### src/rtl/uart_pkg.sv
// Shared UART definitions: frame width, default bit timing and the FSM state
// encoding used by both receiver and transmitter.
package uart_pkg;

  localparam int DATA_BITS        = 8;
  localparam int CLKS_PER_BIT_DEF = 16;

  typedef enum logic [1:0] {
    ST_IDLE  = 2'd0,
    ST_START = 2'd1,
    ST_DATA  = 2'd2,
    ST_STOP  = 2'd3
  } uart_state_e;

endpackage

### src/rtl/sync_2ff.sv
// Two-flop synchronizer for a single asynchronous input; the reset value is
// the input's idle level so that leaving reset produces no spurious edge.
module sync_2ff #(
  parameter logic RST_VAL = 1'b1
) (
  input  logic i_clk,
  input  logic i_rst,
  input  logic i_d,
  output logic o_q
);

  logic meta_q;
  logic sync_q;

  always_ff @(posedge i_clk or negedge i_rst) begin
    if (!i_rst) begin
      meta_q <= RST_VAL;
      sync_q <= RST_VAL;
    end else begin
      meta_q <= i_d;
      sync_q <= meta_q;
    end
  end

  assign o_q = sync_q;

endmodule

### src/rtl/uart_rx.sv
// 8N1 UART receiver: start-edge detect, mid-bit sampling, and a level-valid
// output register with acknowledge, frame-error and overrun pulses.
module uart_rx
  import uart_pkg::*;
#(
  parameter int CLKS_PER_BIT = CLKS_PER_BIT_DEF
) (
  input  logic                 i_clk,
  input  logic                 i_rst,
  input  logic                 i_rx,
  input  logic                 i_ack,
  output logic [DATA_BITS-1:0] o_data,
  output logic                 o_valid,
  output logic                 o_frame_err,
  output logic                 o_overrun,
  output logic                 o_busy
);

  localparam logic [7:0] HALF_M1  = 8'(CLKS_PER_BIT/2 - 1);
  localparam logic [7:0] BIT_M1   = 8'(CLKS_PER_BIT - 1);
  localparam logic [7:0] BIT_END  = 8'(CLKS_PER_BIT);
  localparam logic [2:0] LAST_BIT = 3'(DATA_BITS - 1);

  logic rx_s;
  logic rx_prev_q;

  uart_state_e          state_q,   state_d;
  logic [7:0]           clk_cnt_q, clk_cnt_d;
  logic [2:0]           bit_cnt_q, bit_cnt_d;
  logic [DATA_BITS-1:0] shreg_q,   shreg_d;
  logic                 stop_q,    stop_d;
  logic [DATA_BITS-1:0] data_q,    data_d;
  logic                 valid_q,   valid_d;
  logic                 ferr_q,    ferr_d;
  logic                 ovr_q,     ovr_d;

  sync_2ff #(.RST_VAL(1'b1)) u_sync (
    .i_clk (i_clk),
    .i_rst (i_rst),
    .i_d   (i_rx),
    .o_q   (rx_s)
  );

  always_comb begin
    state_d   = state_q;
    clk_cnt_d = clk_cnt_q;
    bit_cnt_d = bit_cnt_q;
    shreg_d   = shreg_q;
    stop_d    = stop_q;
    data_d    = data_q;
    valid_d   = valid_q;
    ferr_d    = 1'b0;
    ovr_d     = 1'b0;

    if (i_ack && valid_q) valid_d = 1'b0;

    case (state_q)
      ST_IDLE: begin
        if (rx_prev_q && !rx_s) begin
          state_d   = ST_START;
          clk_cnt_d = '0;
        end
      end
      ST_START: begin
        if (clk_cnt_q == HALF_M1) begin
          clk_cnt_d = '0;
          bit_cnt_d = '0;
          state_d   = rx_s ? ST_IDLE : ST_DATA;
        end else begin
          clk_cnt_d = clk_cnt_q + 8'd1;
        end
      end
      ST_DATA: begin
        if (clk_cnt_q == BIT_M1) begin
          clk_cnt_d = '0;
          shreg_d   = {rx_s, shreg_q[DATA_BITS-1:1]};
          bit_cnt_d = bit_cnt_q + 3'd1;
          if (bit_cnt_q == LAST_BIT) state_d = ST_STOP;
        end else begin
          clk_cnt_d = clk_cnt_q + 8'd1;
        end
      end
      ST_STOP: begin
        // Stop is sampled at BIT_M1; the extra count to BIT_END is the
        // delivery cycle so outputs update on the edge after the sample.
        if (clk_cnt_q == BIT_END) begin
          state_d   = ST_IDLE;
          clk_cnt_d = '0;
          if (!stop_q) begin
            ferr_d = 1'b1;
          end else if (!valid_q || i_ack) begin
            data_d  = shreg_q;
            valid_d = 1'b1;
          end else begin
            ovr_d = 1'b1;
          end
        end else begin
          if (clk_cnt_q == BIT_M1) stop_d = rx_s;
          clk_cnt_d = clk_cnt_q + 8'd1;
        end
      end
      default: state_d = ST_IDLE;
    endcase
  end

  always_ff @(posedge i_clk or negedge i_rst) begin
    if (!i_rst) begin
      rx_prev_q <= 1'b1;
      state_q   <= ST_IDLE;
      clk_cnt_q <= '0;
      bit_cnt_q <= '0;
      shreg_q   <= '0;
      stop_q    <= 1'b0;
      data_q    <= '0;
      valid_q   <= 1'b0;
      ferr_q    <= 1'b0;
      ovr_q     <= 1'b0;
    end else begin
      rx_prev_q <= rx_s;
      state_q   <= state_d;
      clk_cnt_q <= clk_cnt_d;
      bit_cnt_q <= bit_cnt_d;
      shreg_q   <= shreg_d;
      stop_q    <= stop_d;
      data_q    <= data_d;
      valid_q   <= valid_d;
      ferr_q    <= ferr_d;
      ovr_q     <= ovr_d;
    end
  end

  assign o_data      = data_q;
  assign o_valid     = valid_q;
  assign o_frame_err = ferr_q;
  assign o_overrun   = ovr_q;
  assign o_busy      = (state_q != ST_IDLE);

endmodule

### config.mk
export PLATFORM = ihp-sg13g2
export DESIGN_NAME = uart_rx
export DESIGN_NICKNAME = d
export VERILOG_FILES = /design/src/rtl/uart_pkg.sv /design/src/rtl/sync_2ff.sv /design/src/rtl/uart_rx.sv
export SDC_FILE = /design/constraint.sdc
export NUM_CORES = 1
export LEC_CHECK = 0
export BUFFER_PORTS_ARGS = -buffer_cell sg13g2_buf_4
export CAP_MARGIN = 20
export CELL_PAD_IN_SITES_DETAIL_PLACEMENT = 1
export CELL_PAD_IN_SITES_GLOBAL_PLACEMENT = 2
export CORE_ASPECT_RATIO = 1.75
export CORE_MARGIN = 22
export CORE_UTILIZATION = 41
export DETAILED_ROUTE_END_ITERATION = 7
export GPL_TIMING_DRIVEN = 0
export PLACE_DENSITY = 0.84
export SETUP_SLACK_MARGIN = 0.3
export SLEW_MARGIN = 20
export SYNTH_ARGS = -nofsm -noshare
export SYNTH_HDL_FRONTEND = slang
export SYNTH_SLANG_ARGS = --single-unit
### constraint.sdc
create_clock -name i_clk -period 1.2 [get_ports i_clk]
set_input_delay 0.24 -clock i_clk [delete_from_list [all_inputs] [get_ports i_clk]]
set_output_delay 0.24 -clock i_clk [all_outputs]
set_load 0.01 [all_outputs]
==> metrics.txt, run 1 <==
crit share post-route=102%; GRT Metal2 Usage=between 10% and 20%; Initial Utilization=between 40% and 50%; Least-Margin Pin Slew=0.232 ns; crit path time final=1.23 ns; area of the multi-input gates=1140 um^2; Leak Pwr=189 nW; CTS clk-pin slew, worst paths=0.04 ns; pre-CTS WS=-0.385 ns; DRT Pass-1 Iters=4; Ant. Diodes=0; die area=16900 um^2; share of layout cells above drive strength 1=between 30% and 40%; status=finished with violations; Register Area=1780 um^2; Die X=around 110 um; Tap Count=0; largest net degree at the start of global routing=9; later-pin clock latency in the skew report=0.23 ns; Yosys top cell area share=59.5%; routed via count=1437; Avg Cell Area, Syn=20.2 um^2; peak supply drop=10.3 mV; Mapped Nets=151; Num CTS Buffers=9; Metal4 wire len=402 um; Distinct cells, synth=25; CTS H-tree depth=3; Sink Count=36; Vert. Die Dim=156 um; grt Metal3 use=6.61%; WL/cell=30.5 um; CP startpoint kind=flop; Avg Vias per Cell=about 6.5; Worst Path Required=around 1.3 ns; FILL cells=~440; Worst Hold Class=input port to flop; failing checks=negative setup slack; Synth Warn #=1; gr ovfl total=0; first-pass GRT wire length=slightly below 10000 um; Placeable Area=7000 um^2; endpoints failing hold=0; maximum operating frequency=815 MHz; Synth Flop Type=dfrbpq_1; sequential area share after synthesis=roughly 59%; Post-Syn Area=2960 um^2; Worst Setup End Kind=flop; Metal2 wire length=slightly below 4000 um; Cells after Synth=147; CTS root buf=buf_4; DR WL Metal3=2480 um; Slew Limit Headroom=90.7%; max-fanout violation count=0; CTS Hold Bufs=0; Crit Path Class=flop to flop; Metal4 Track Usage GR=0.323%; Critical Path AT=1.33 ns; RD Place Congestion=between 0.5 and 0.6; crit path setup slack, layout=-0.0277 ns; Synth top cells by count=dfrbpq_1, o21ai_1, mux2_1; largest cells by area after synthesis=dfrbpq_1, mux2_1, o21ai_1; Final nets=between 200 and 250; most frequent cell after synthesis=dfrbpq_1; dpl hpwl=3990 um; Final setup viols=8; # IOs=16; routed wire length=6760 um; DRT iter0 DRCs=134; initial antenna violation count=0; row count=29; Max-Cap Viols=0; CP Max Fanout=8; Slew Viols, Final=0; Syn-to-layout area delta=39.0%; grt peak-use layer=Metal2; vias in the first global route=1446; Clock Tree Buf Depth=2; RSZ-0062 raised after global routing=true; Pwr Total=around 0.0037 W; DRC Markers=0; GRT Overall Usage=5.48%; CTS tree=built; Detail Route Antenna Nets=0; worst clock skew=0.0123 ns; flops & latches, synth=36; I/O Buffers=15; Power Dens Cells=about 890 nW/um^2; post-synth top area cell=dfrbpq_1
==> cells by family after synthesis <==
family / after synthesis / synth area share, %
AND/OR/NAND/NOR: 50 / 16.7
buffers and inverters: 13 / 4.10
flip-flops: 36 / 59.5
AO/OA/AOI/OAI: 33 / 10.5
multiplexers: 15 / 9.18
==> worst paths after layout <==
check,start,endpoint,slack (ns),depth (start not counted)
max,clk_cnt_q[0],shreg_q[4],-0.03,8
min,i_rx,u_sync.meta_q,0.13,2
max reg2reg,clk_cnt_q[0],shreg_q[4],-0.03,8
min reg2reg,u_sync.meta_q,u_sync.o_q,0.20,0
max in group asynchronous,i_rst,shreg_q[0],0.37,4
min in group asynchronous,i_rst,state_q[1],0.34,2
==> sequential cells by signal, indices dropped and copies added, names as in the netlist <==
register,flops
clk_cnt_q,8
o_data,8
shreg_q,8
bit_cnt_q,3
state_q,2
o_frame_err,1
o_overrun,1
o_valid,1
rx_prev_q,1
stop_q,1
u_sync.meta_q,1
u_sync.o_q,1
==> critical path: stages, from the launching register on <==
cell and delay (ns):
dfrbpq_2 0.20, buf_8 0.08, buf_16 0.07, nand4_1 0.11, buf_1 0.12, or4_1 0.21
buf_8 0.11, buf_16 0.08, mux2_1 0.13
==> where the power goes <==
part | total [W] | switching (W) | internal, W
registers | 0.00191 | 0.000100 | 0.00181
clock network | 0.000615 | 0.000302 | 0.000313
logic | 0.00115 | 0.000495 | 0.000652
total | 0.00367 | 0.000897 | 0.00278
==> cell usage in the layout, fill, tap and decap left out, types with 2 or more instances in the layout <==
cell / Yosys / layout
dfrbpq_1: 36 / 29
buf_4: 3 / 25
buf_1: 3 / 24
o21ai_1: 20 / 20
mux2_1: 15 / 15
buf_2: 0 / 13
buf_8: 1 / 11
inv_1: 6 / 9
dfrbpq_2: 0 / 7
a21oi_1: 9 / 6
nand2_1: 7 / 6
nand3_1: 5 / 5
buf_16: 0 / 5
nor2_2: 0 / 4
and2_1: 4 / 4
nand2b_1: 4 / 4
nor2_1: 8 / 4
nor2b_1: 3 / 3
and3_1: 3 / 3
a21o_1: 3 / 3
nand3b_1: 3 / 3
a21oi_2: 0 / 3
and4_1: 3 / 2
nand4_1: 2 / 2
or4_1: 2 / 2
nor4_2: 0 / 2
==> final cells by class <==
cell class	count	share of cell area [%]
Sequential cell	36	43.1
Multi-Input combinational cell	98	27.6
Timing Repair Buffer	59	20.6
Clock buffer	12	3.70
Buffer	7	3.43
Inverter	6	1.10
Clock inverter	4	0.528
==> what timing repair did <==
item,4_1_cts,5_1_grt
pin swaps,18,15
resized for setup,47,17
setup endpoints to repair,50,34
setup buffers,28,5
==> per-layer routing <==
metal	part of all wire (%)	vias to the layer above
Metal1	-	696
Metal2	57	688
Metal3	37	53
Metal4	5.9	0
Metal5	0	-
==> stage by stage <==
step	utilization (%)	cells	TNS (ns)	area [um^2]	hold WS [ns]
floorplan	-	147	0	3010	0.184
global placement	46.1	162	-0.388	3230	0.184
detailed placement	47.3	173	-4.24	3310	0.186
CTS	56.6	217	0	3960	0.119
global route	58.9	222	-0.727	4120	0.116
finish	58.9	222	-0.157	4120	0.131
Note: power is estimated with default switching activity, not from simulation.
==> run 2, diff against run 1 <==
--- a/config.mk
+++ b/config.mk
@@ -5,13 +5,14 @@
 export SDC_FILE = /design/constraint.sdc
 export NUM_CORES = 1
 export LEC_CHECK = 0
+export ABC_AREA = 1
 export BUFFER_PORTS_ARGS = -buffer_cell sg13g2_buf_4
 export CAP_MARGIN = 20
 export CELL_PAD_IN_SITES_DETAIL_PLACEMENT = 1
 export CELL_PAD_IN_SITES_GLOBAL_PLACEMENT = 2
-export CORE_ASPECT_RATIO = 1.75
+export CORE_ASPECT_RATIO = 0.6
 export CORE_MARGIN = 22
-export CORE_UTILIZATION = 41
+export CORE_UTILIZATION = 39
 export DETAILED_ROUTE_END_ITERATION = 7
 export GPL_TIMING_DRIVEN = 0
 export PLACE_DENSITY = 0.84
==> constraint.sdc (replaced) <==
create_clock -name i_clk -period 1.3 [get_ports i_clk]
set_input_delay 0.26 -clock i_clk [delete_from_list [all_inputs] [get_ports i_clk]]
set_output_delay 0.26 -clock i_clk [all_outputs]
set_load 0.01 [all_outputs]
==> metrics.txt, run 2 <==
status=completed; Ant. Diodes=0 (unchanged); HP Start=i_rx; CP startpoint kind=flop; CP peak stage delay=0.21 ns (about the same); Tap Count=0 (unchanged); Detail Route Antenna Nets=0 (unchanged); Clock Tree Buf Depth=2 (unchanged); CTS root buf=buf_4; die area=17900 um^2 (+5.4%); most frequent cell after synthesis=nand2_1; I/O Buffers=15 (unchanged); endpoints failing hold=0 (unchanged); Distinct cells, synth=24 (-4.0%); RD Place Congestion=0.490 (-4.2%); CTS clk-pin slew, worst paths=0.04 ns (about the same); sequential area share after synthesis=57.5% (-2.0 points); Avg Vias per Cell=5.58 (-14%); crit-path cells=nand2_2, nor3_2, buf_2, buf_1, buf_1, xnor2_1, nand2_1, nand2_1; Final nets=254 (+15%); Critical Path AT=1.18 ns (-0.15 ns); Initial Utilization=41.8% (-0.57 points); worst-case reg-to-reg path depth=8 (unchanged); Yosys top cell area share=57.5% (-2.0 points); first-pass GRT wire length=9670 um (-1.3%); Worst Hold Class=input port to flop; Sink Count=36 (unchanged); DRT Pass-1 Iters=4 (unchanged); Mapped Nets=191 (+26%); maximum operating frequency=937 MHz (+15%); later-pin clock latency in the skew report=0.23 ns (about the same); Max-Cap Viols=0 (unchanged); share of layout cells above drive strength 1=35.3% (+2.0 points); Post-Place Cells=210 (+21%); Die X=159 um (+46%); CTS Hold Bufs=0 (unchanged); vias in the first global route=1534 (+6.1%); worst clock skew=0.00727 ns (-0.00507 ns); Num CTS Buffers=9 (unchanged); gr ovfl total=0 (unchanged); Hold Crit Endpoint=u_sync.meta_q; row count=17 (-41%); Crit Path Class=flop to flop; worst hold stages=2 (unchanged); Synth Flop Type=dfrbpq_1; Pwr Total=0.00292 W (-20%); CP Max Fanout=4 (-4); Register Area=1780 um^2 (+0.31%); Power Dens Cells=730 nW/um^2 (-18%); CTS tree=built; # IOs=16 (unchanged); CP top delay family=simple AND/OR/NAND/NOR gates; Syn-to-layout area delta=30.5%; Final setup viols=0 (-8); max-fanout violation count=0 (unchanged); Post-Syn Area=3070 um^2 (+3.5%); RSZ-0062 raised after global routing=true; most frequent cells in the layout=nand2_1, buf_4, dfrbpq_1, inv_1, buf_1; WL/cell=24.5 um (-20%); peak supply drop=12.3 mV (+19%); Slew Viols, Final=0 (unchanged); Leak Pwr=212 nW (+12%); FILL cells=477 (+8.2%); DRC Markers=0 (unchanged); initial antenna violation count=0 (unchanged); r2r setup slk=0.23 ns (+0.26 ns); Placeable Area=7340 um^2 (+4.9%); post-synth top area cell=dfrbpq_1; Worst Setup End Kind=flop; DRT iter0 DRCs=46 (-66%); CP max-delay cell=dfrbpq_2; r2r startpoint=clk_cnt_q[0]; crit path time final=1.07 ns (-0.160 ns); crit share post-route=82.1% (-20 points); Cells after Synth=187 (+27%); CTS H-tree depth=3 (unchanged); Least-Margin Pin Slew=0.230 ns (-0.00223 ns); area of the multi-input gates=1140 um^2 (+0.48%); largest cells by area after synthesis=dfrbpq_1, nand2_1, o21ai_1; number of buffer and inverter stages on the critical path=3 (-2); routed wire length=6170 um (-8.7%); Synth top cells by count=nand2_1, dfrbpq_1, inv_1; flops & latches, synth=36 (unchanged); Worst R2R End=clk_cnt_q[4]; dpl hpwl=4160 um (+4.1%); Slew Limit Headroom=90.8% (about the same); setup TNS=0 ns (+0.157 ns); routed via count=1405 (-2.2%); Worst Path Required=1.41 ns (+0.10 ns); Avg Cell Area, Syn=16.4 um^2 (-19%); largest net degree at the start of global routing=9 (unchanged); fin cells=252 (+14%); Vert. Die Dim=113 um (-28%); Synth Warn #=1 (unchanged); GRT Overall Usage=4.87% (-0.62 points); commonest non-fill, non-tap cell in the layout=nand2_1
run 2: cell families after synthesis:
group,Yosys count,share of synthesized area [%]
and+or+nand+nor,88,24.3
AOI/OAI and AO/OA,32,9.64
DFF,36,57.5
xor gates and xnor gates,1,0.473
buffers and inverters,30,8.10
run 2: layout make-up:
| cell class | instances | share of cell area (%) |
|---|---|---|
| clock inverters | 4 | 0.544 |
| clock buffers | 9 | 3.26 |
| inverters | 26 | 4.53 |
| repair buffers | 52 | 16.1 |
| plain buffers | 4 | 2.45 |
| multi-input cells | 121 | 28.6 |
| flip-flops and latches | 36 | 44.5 |
run 2: where the power goes:
part	internal (W)	switching (W)
logic	0.000252	0.000365
registers	0.00168	0.0000990
clock network	0.000263	0.000268
run 2: what timing repair did:
| item | in CTS | in global routing |
|---|---|---|
| endpoints found under the setup margin | 27 | 29 |
| pin swaps | 16 | 16 |
| setup buffers | 16 | 13 |
| resized for setup | 33 | 25 |
run 2: worst max-delay path by stage:
stage               depth (start not counted)      endpoint  slack, ns    startpoint
finish                                      8  clk_cnt_q[4]       0.23  clk_cnt_q[0]
global placement                            7     o_data[6]       0.19  clk_cnt_q[2]
global route                                8     o_data[5]       0.17  clk_cnt_q[7]
CTS                                         8     o_data[5]       0.23  clk_cnt_q[2]
floorplan                                   7  bit_cnt_q[1]       0.30  clk_cnt_q[2]
detailed placement                          8    shreg_q[5]      -0.16  clk_cnt_q[2]
run 2: per-layer routing:
metal   vias to the layer above  GRT usage, %  routed length (um)
Metal5                        -             0                   0
Metal2                      641          12.0                3370
Metal1                      756             -                   -
Metal4                        0             0                  18
Metal3                        8          8.01                2780
run 2: per-stage QoR:
stage               utilization [%]  area (um^2)  worst slack (ns)  hold slack [ns]
floorplan                         -         3070             0.301            0.184
global placement               44.8         3290             0.194            0.187
detailed placement             45.6         3340            -0.156            0.189
CTS                            52.0         3810             0.228            0.139
global route                   54.5         4000             0.168            0.130
finish                         54.5         4000             0.232            0.149
==> run 3, diff against run 2 <==
--- a/config.mk
+++ b/config.mk
@@ -5,17 +5,17 @@
 export SDC_FILE = /design/constraint.sdc
 export NUM_CORES = 1
 export LEC_CHECK = 0
-export ABC_AREA = 1
+export ABC_AREA = 0
 export BUFFER_PORTS_ARGS = -buffer_cell sg13g2_buf_4
 export CAP_MARGIN = 20
 export CELL_PAD_IN_SITES_DETAIL_PLACEMENT = 1
 export CELL_PAD_IN_SITES_GLOBAL_PLACEMENT = 2
 export CORE_ASPECT_RATIO = 0.6
 export CORE_MARGIN = 22
-export CORE_UTILIZATION = 39
+export CORE_UTILIZATION = 37
 export DETAILED_ROUTE_END_ITERATION = 7
 export GPL_TIMING_DRIVEN = 0
-export PLACE_DENSITY = 0.84
+export PLACE_DENSITY = 0.8
 export SETUP_SLACK_MARGIN = 0.3
 export SLEW_MARGIN = 20
 export SYNTH_ARGS = -nofsm -noshare
==> constraint.sdc (replaced) <==
create_clock -name i_clk -period 0.9 [get_ports i_clk]
set_input_delay 0.18 -clock i_clk [delete_from_list [all_inputs] [get_ports i_clk]]
set_output_delay 0.18 -clock i_clk [all_outputs]
set_load 0.01 [all_outputs]
==> metrics.txt, run 3 (same netlist as run 1, synthesis figures left out) <==
HP Start=i_rx; worst-case reg-to-reg path depth=8 (unchanged); Worst Hold Class=input port to flop; I/O Buffers=15 (unchanged); share of layout cells above drive strength 1=35.2% (-0.12 points); DRT Pass-1 Iters=4 (unchanged); Crit Path Class=flop to flop; GRT Overall Usage=5.30% (+0.43 points); RSZ-0062 raised after global routing=true; Final nets=233 (-8.3%); routed wire length=7160 um (+16%); Leak Pwr=235 nW (+11%); worst clock skew=0.00971 ns (+0.00244 ns); Num CTS Buffers=9 (unchanged); Critical Path AT=1.31 ns (+0.13 ns); gr ovfl total=0 (unchanged); RD Place Congestion=0.491 (+0.12%); endpoints failing hold=0 (unchanged); Syn-to-layout area delta=46.1%; final instance area=4330 um^2 (+8.2%); crit path setup slack, layout=-0.301 ns (-0.533 ns); Initial Utilization=37.8% (-4.0 points); pre-CTS WS=-0.710 ns (-0.554 ns); later-pin clock latency in the skew report=0.23 ns (about the same); initial antenna violation count=0 (unchanged); CTS root buf=buf_4; maximum operating frequency=833 MHz (-11%); dpl hpwl=4050 um (-2.4%); failing checks=negative setup slack; first-pass GRT wire length=10500 um (+8.6%); Final setup viols=34 (+34); Ant. Diodes=0 (unchanged); Worst Setup End Kind=flop; Clock Tree Buf Depth=2 (unchanged); Placeable Area=7840 um^2 (+6.8%); # IOs=16 (unchanged); DRC Markers=0 (unchanged); die area=18100 um^2 (+1.2%); Sink Count=36 (unchanged); status=finished with violations; Worst R2R End=bit_cnt_q[2]; Vert. Die Dim=113 um (+0.56%); placed cell area=3340 um^2 (-0.16%); DRT iter0 DRCs=61 (+33%); WL/cell=30.7 um (+25%); CTS clk-pin slew, worst paths=0.04 ns (about the same); CTS Hold Bufs=0 (unchanged); Slew Limit Headroom=92.8% (+1.9 points); Least-Margin Pin Slew=0.181 ns (-0.0487 ns); peak supply drop=6.75 mV (-45%); Hold Crit Endpoint=u_sync.meta_q; crit path time final=1.20 ns (+0.133 ns); setup TNS=-7.92 ns (-7.92 ns); CTS tree=built; CP Max Fanout=6 (+2); FILL cells=484 (+1.5%); Power Dens Cells=1140 nW/um^2 (+56%); commonest non-fill, non-tap cell in the layout=buf_1; Max-Cap Viols=0 (unchanged); row count=18 (+1); largest net degree at the start of global routing=9 (unchanged); Die X=160 um (+0.67%); most frequent cells in the layout=buf_1, buf_8, o21ai_1, dfrbpq_1, dfrbpq_2; CP startpoint kind=flop; crit share post-route=133% (+51 points); CTS H-tree depth=3 (unchanged); worst hold stages=2 (unchanged); max-fanout violation count=0 (unchanged); r2r setup slk=-0.30 ns (-0.53 ns); routed via count=1461 (+4.0%); Avg Vias per Cell=6.27 (+12%); Slew Viols, Final=0 (unchanged); r2r startpoint=clk_cnt_q[0]; Tap Count=0 (unchanged); Worst Path Required=1.01 ns (-0.40 ns); Detail Route Antenna Nets=0 (unchanged); vias in the first global route=1527 (-0.46%)
## run 3: cell types whose count changed in the layout (fill, tap and decap cells not counted), sizes merged, moves of 3 or more
cell | before | now
a21o | 0 | 3
and2 | 1 | 4
and3 | 0 | 3
and4 | 0 | 3
buf | 65 | 89
inv | 30 | 10
mux2 | 0 | 15
nand2 | 46 | 7
nor2 | 19 | 8
nor3 | 5 | 2
## run 3: critical path, cell delays in order, from the launching register on
cell,delay (ns)
dfrbpq_2,0.20
buf_8,0.08
buf_16,0.06
nand4_1,0.18
buf_2,0.14
nor4_2,0.11
buf_2,0.12
o21ai_1,0.07
a21o_1,0.11
## run 3: routing by layer
metal / routed length (um) / track usage (%) / vias up
Metal1: - / - / 726
Metal2: 3990 / 13.5 / 707
Metal5: 0 / 0 / -
Metal3: 2990 / 8.29 / 28
Metal4: 178 / 0.132 / 0
## run 3: area by class of cell
| class | count | area, um^2 | area share [%] |
|---|---|---|---|
| Timing Repair Buffer | 71 | 1050 | 24.2 |
| Multi-Input combinational cell | 98 | 1130 | 26.0 |
| Clock inverter | 4 | 21.8 | 0.503 |
| Inverter | 6 | 45.4 | 1.05 |
| Buffer | 7 | 151 | 3.48 |
| Clock buffer | 11 | 145 | 3.35 |
| Sequential cell | 36 | 1790 | 41.4 |
## run 3: worst max path at each step
| stage | depth (start not counted) | end | slack (ns) | startpoint |
|---|---|---|---|---|
| 2_1_floorplan | 5 | o_data[0] | -0.15 | clk_cnt_q[5] |
| 3_5_place_dp | 7 | shreg_q[4] | -0.71 | clk_cnt_q[1] |
| 6_report | 8 | bit_cnt_q[2] | -0.30 | clk_cnt_q[0] |
| 4_1_cts | 7 | bit_cnt_q[1] | -0.29 | clk_cnt_q[1] |
| 5_1_grt | 5 | o_data[1] | -0.36 | clk_cnt_q[4] |
| 3_3_place_gp | 5 | o_data[6] | -0.37 | clk_cnt_q[5] |
## run 3: metrics by stage
step / std cells / hold WS [ns] / power (W) / utilization, %
after floorplan: 147 / 0.184 / 0.00305 / -
after global placement: 162 / 0.187 / 0.00323 / 41.6
after detailed placement: 173 / 0.189 / 0.00329 / 42.6
after CTS: 219 / 0.0566 / 0.00452 / 52.3
after global routing: 233 / 0.0401 / 0.00512 / 55.3
final: 233 / 0.0705 / 0.00493 / 55.3
## run 3: report_power, final
group	switching (W)	internal, W
clock network	0.000400	0.000405
logic	0.000680	0.000896
registers	0.000131	0.00241
total	0.00121	0.00371
## run 3: repair_timing
action,CTS,global route
endpoints found under the setup margin,68,45
endpoints found under the hold margin,0,0
pin swaps,14,18
setup buffers,31,14
cloned,0,0
gates resized for setup,60,16
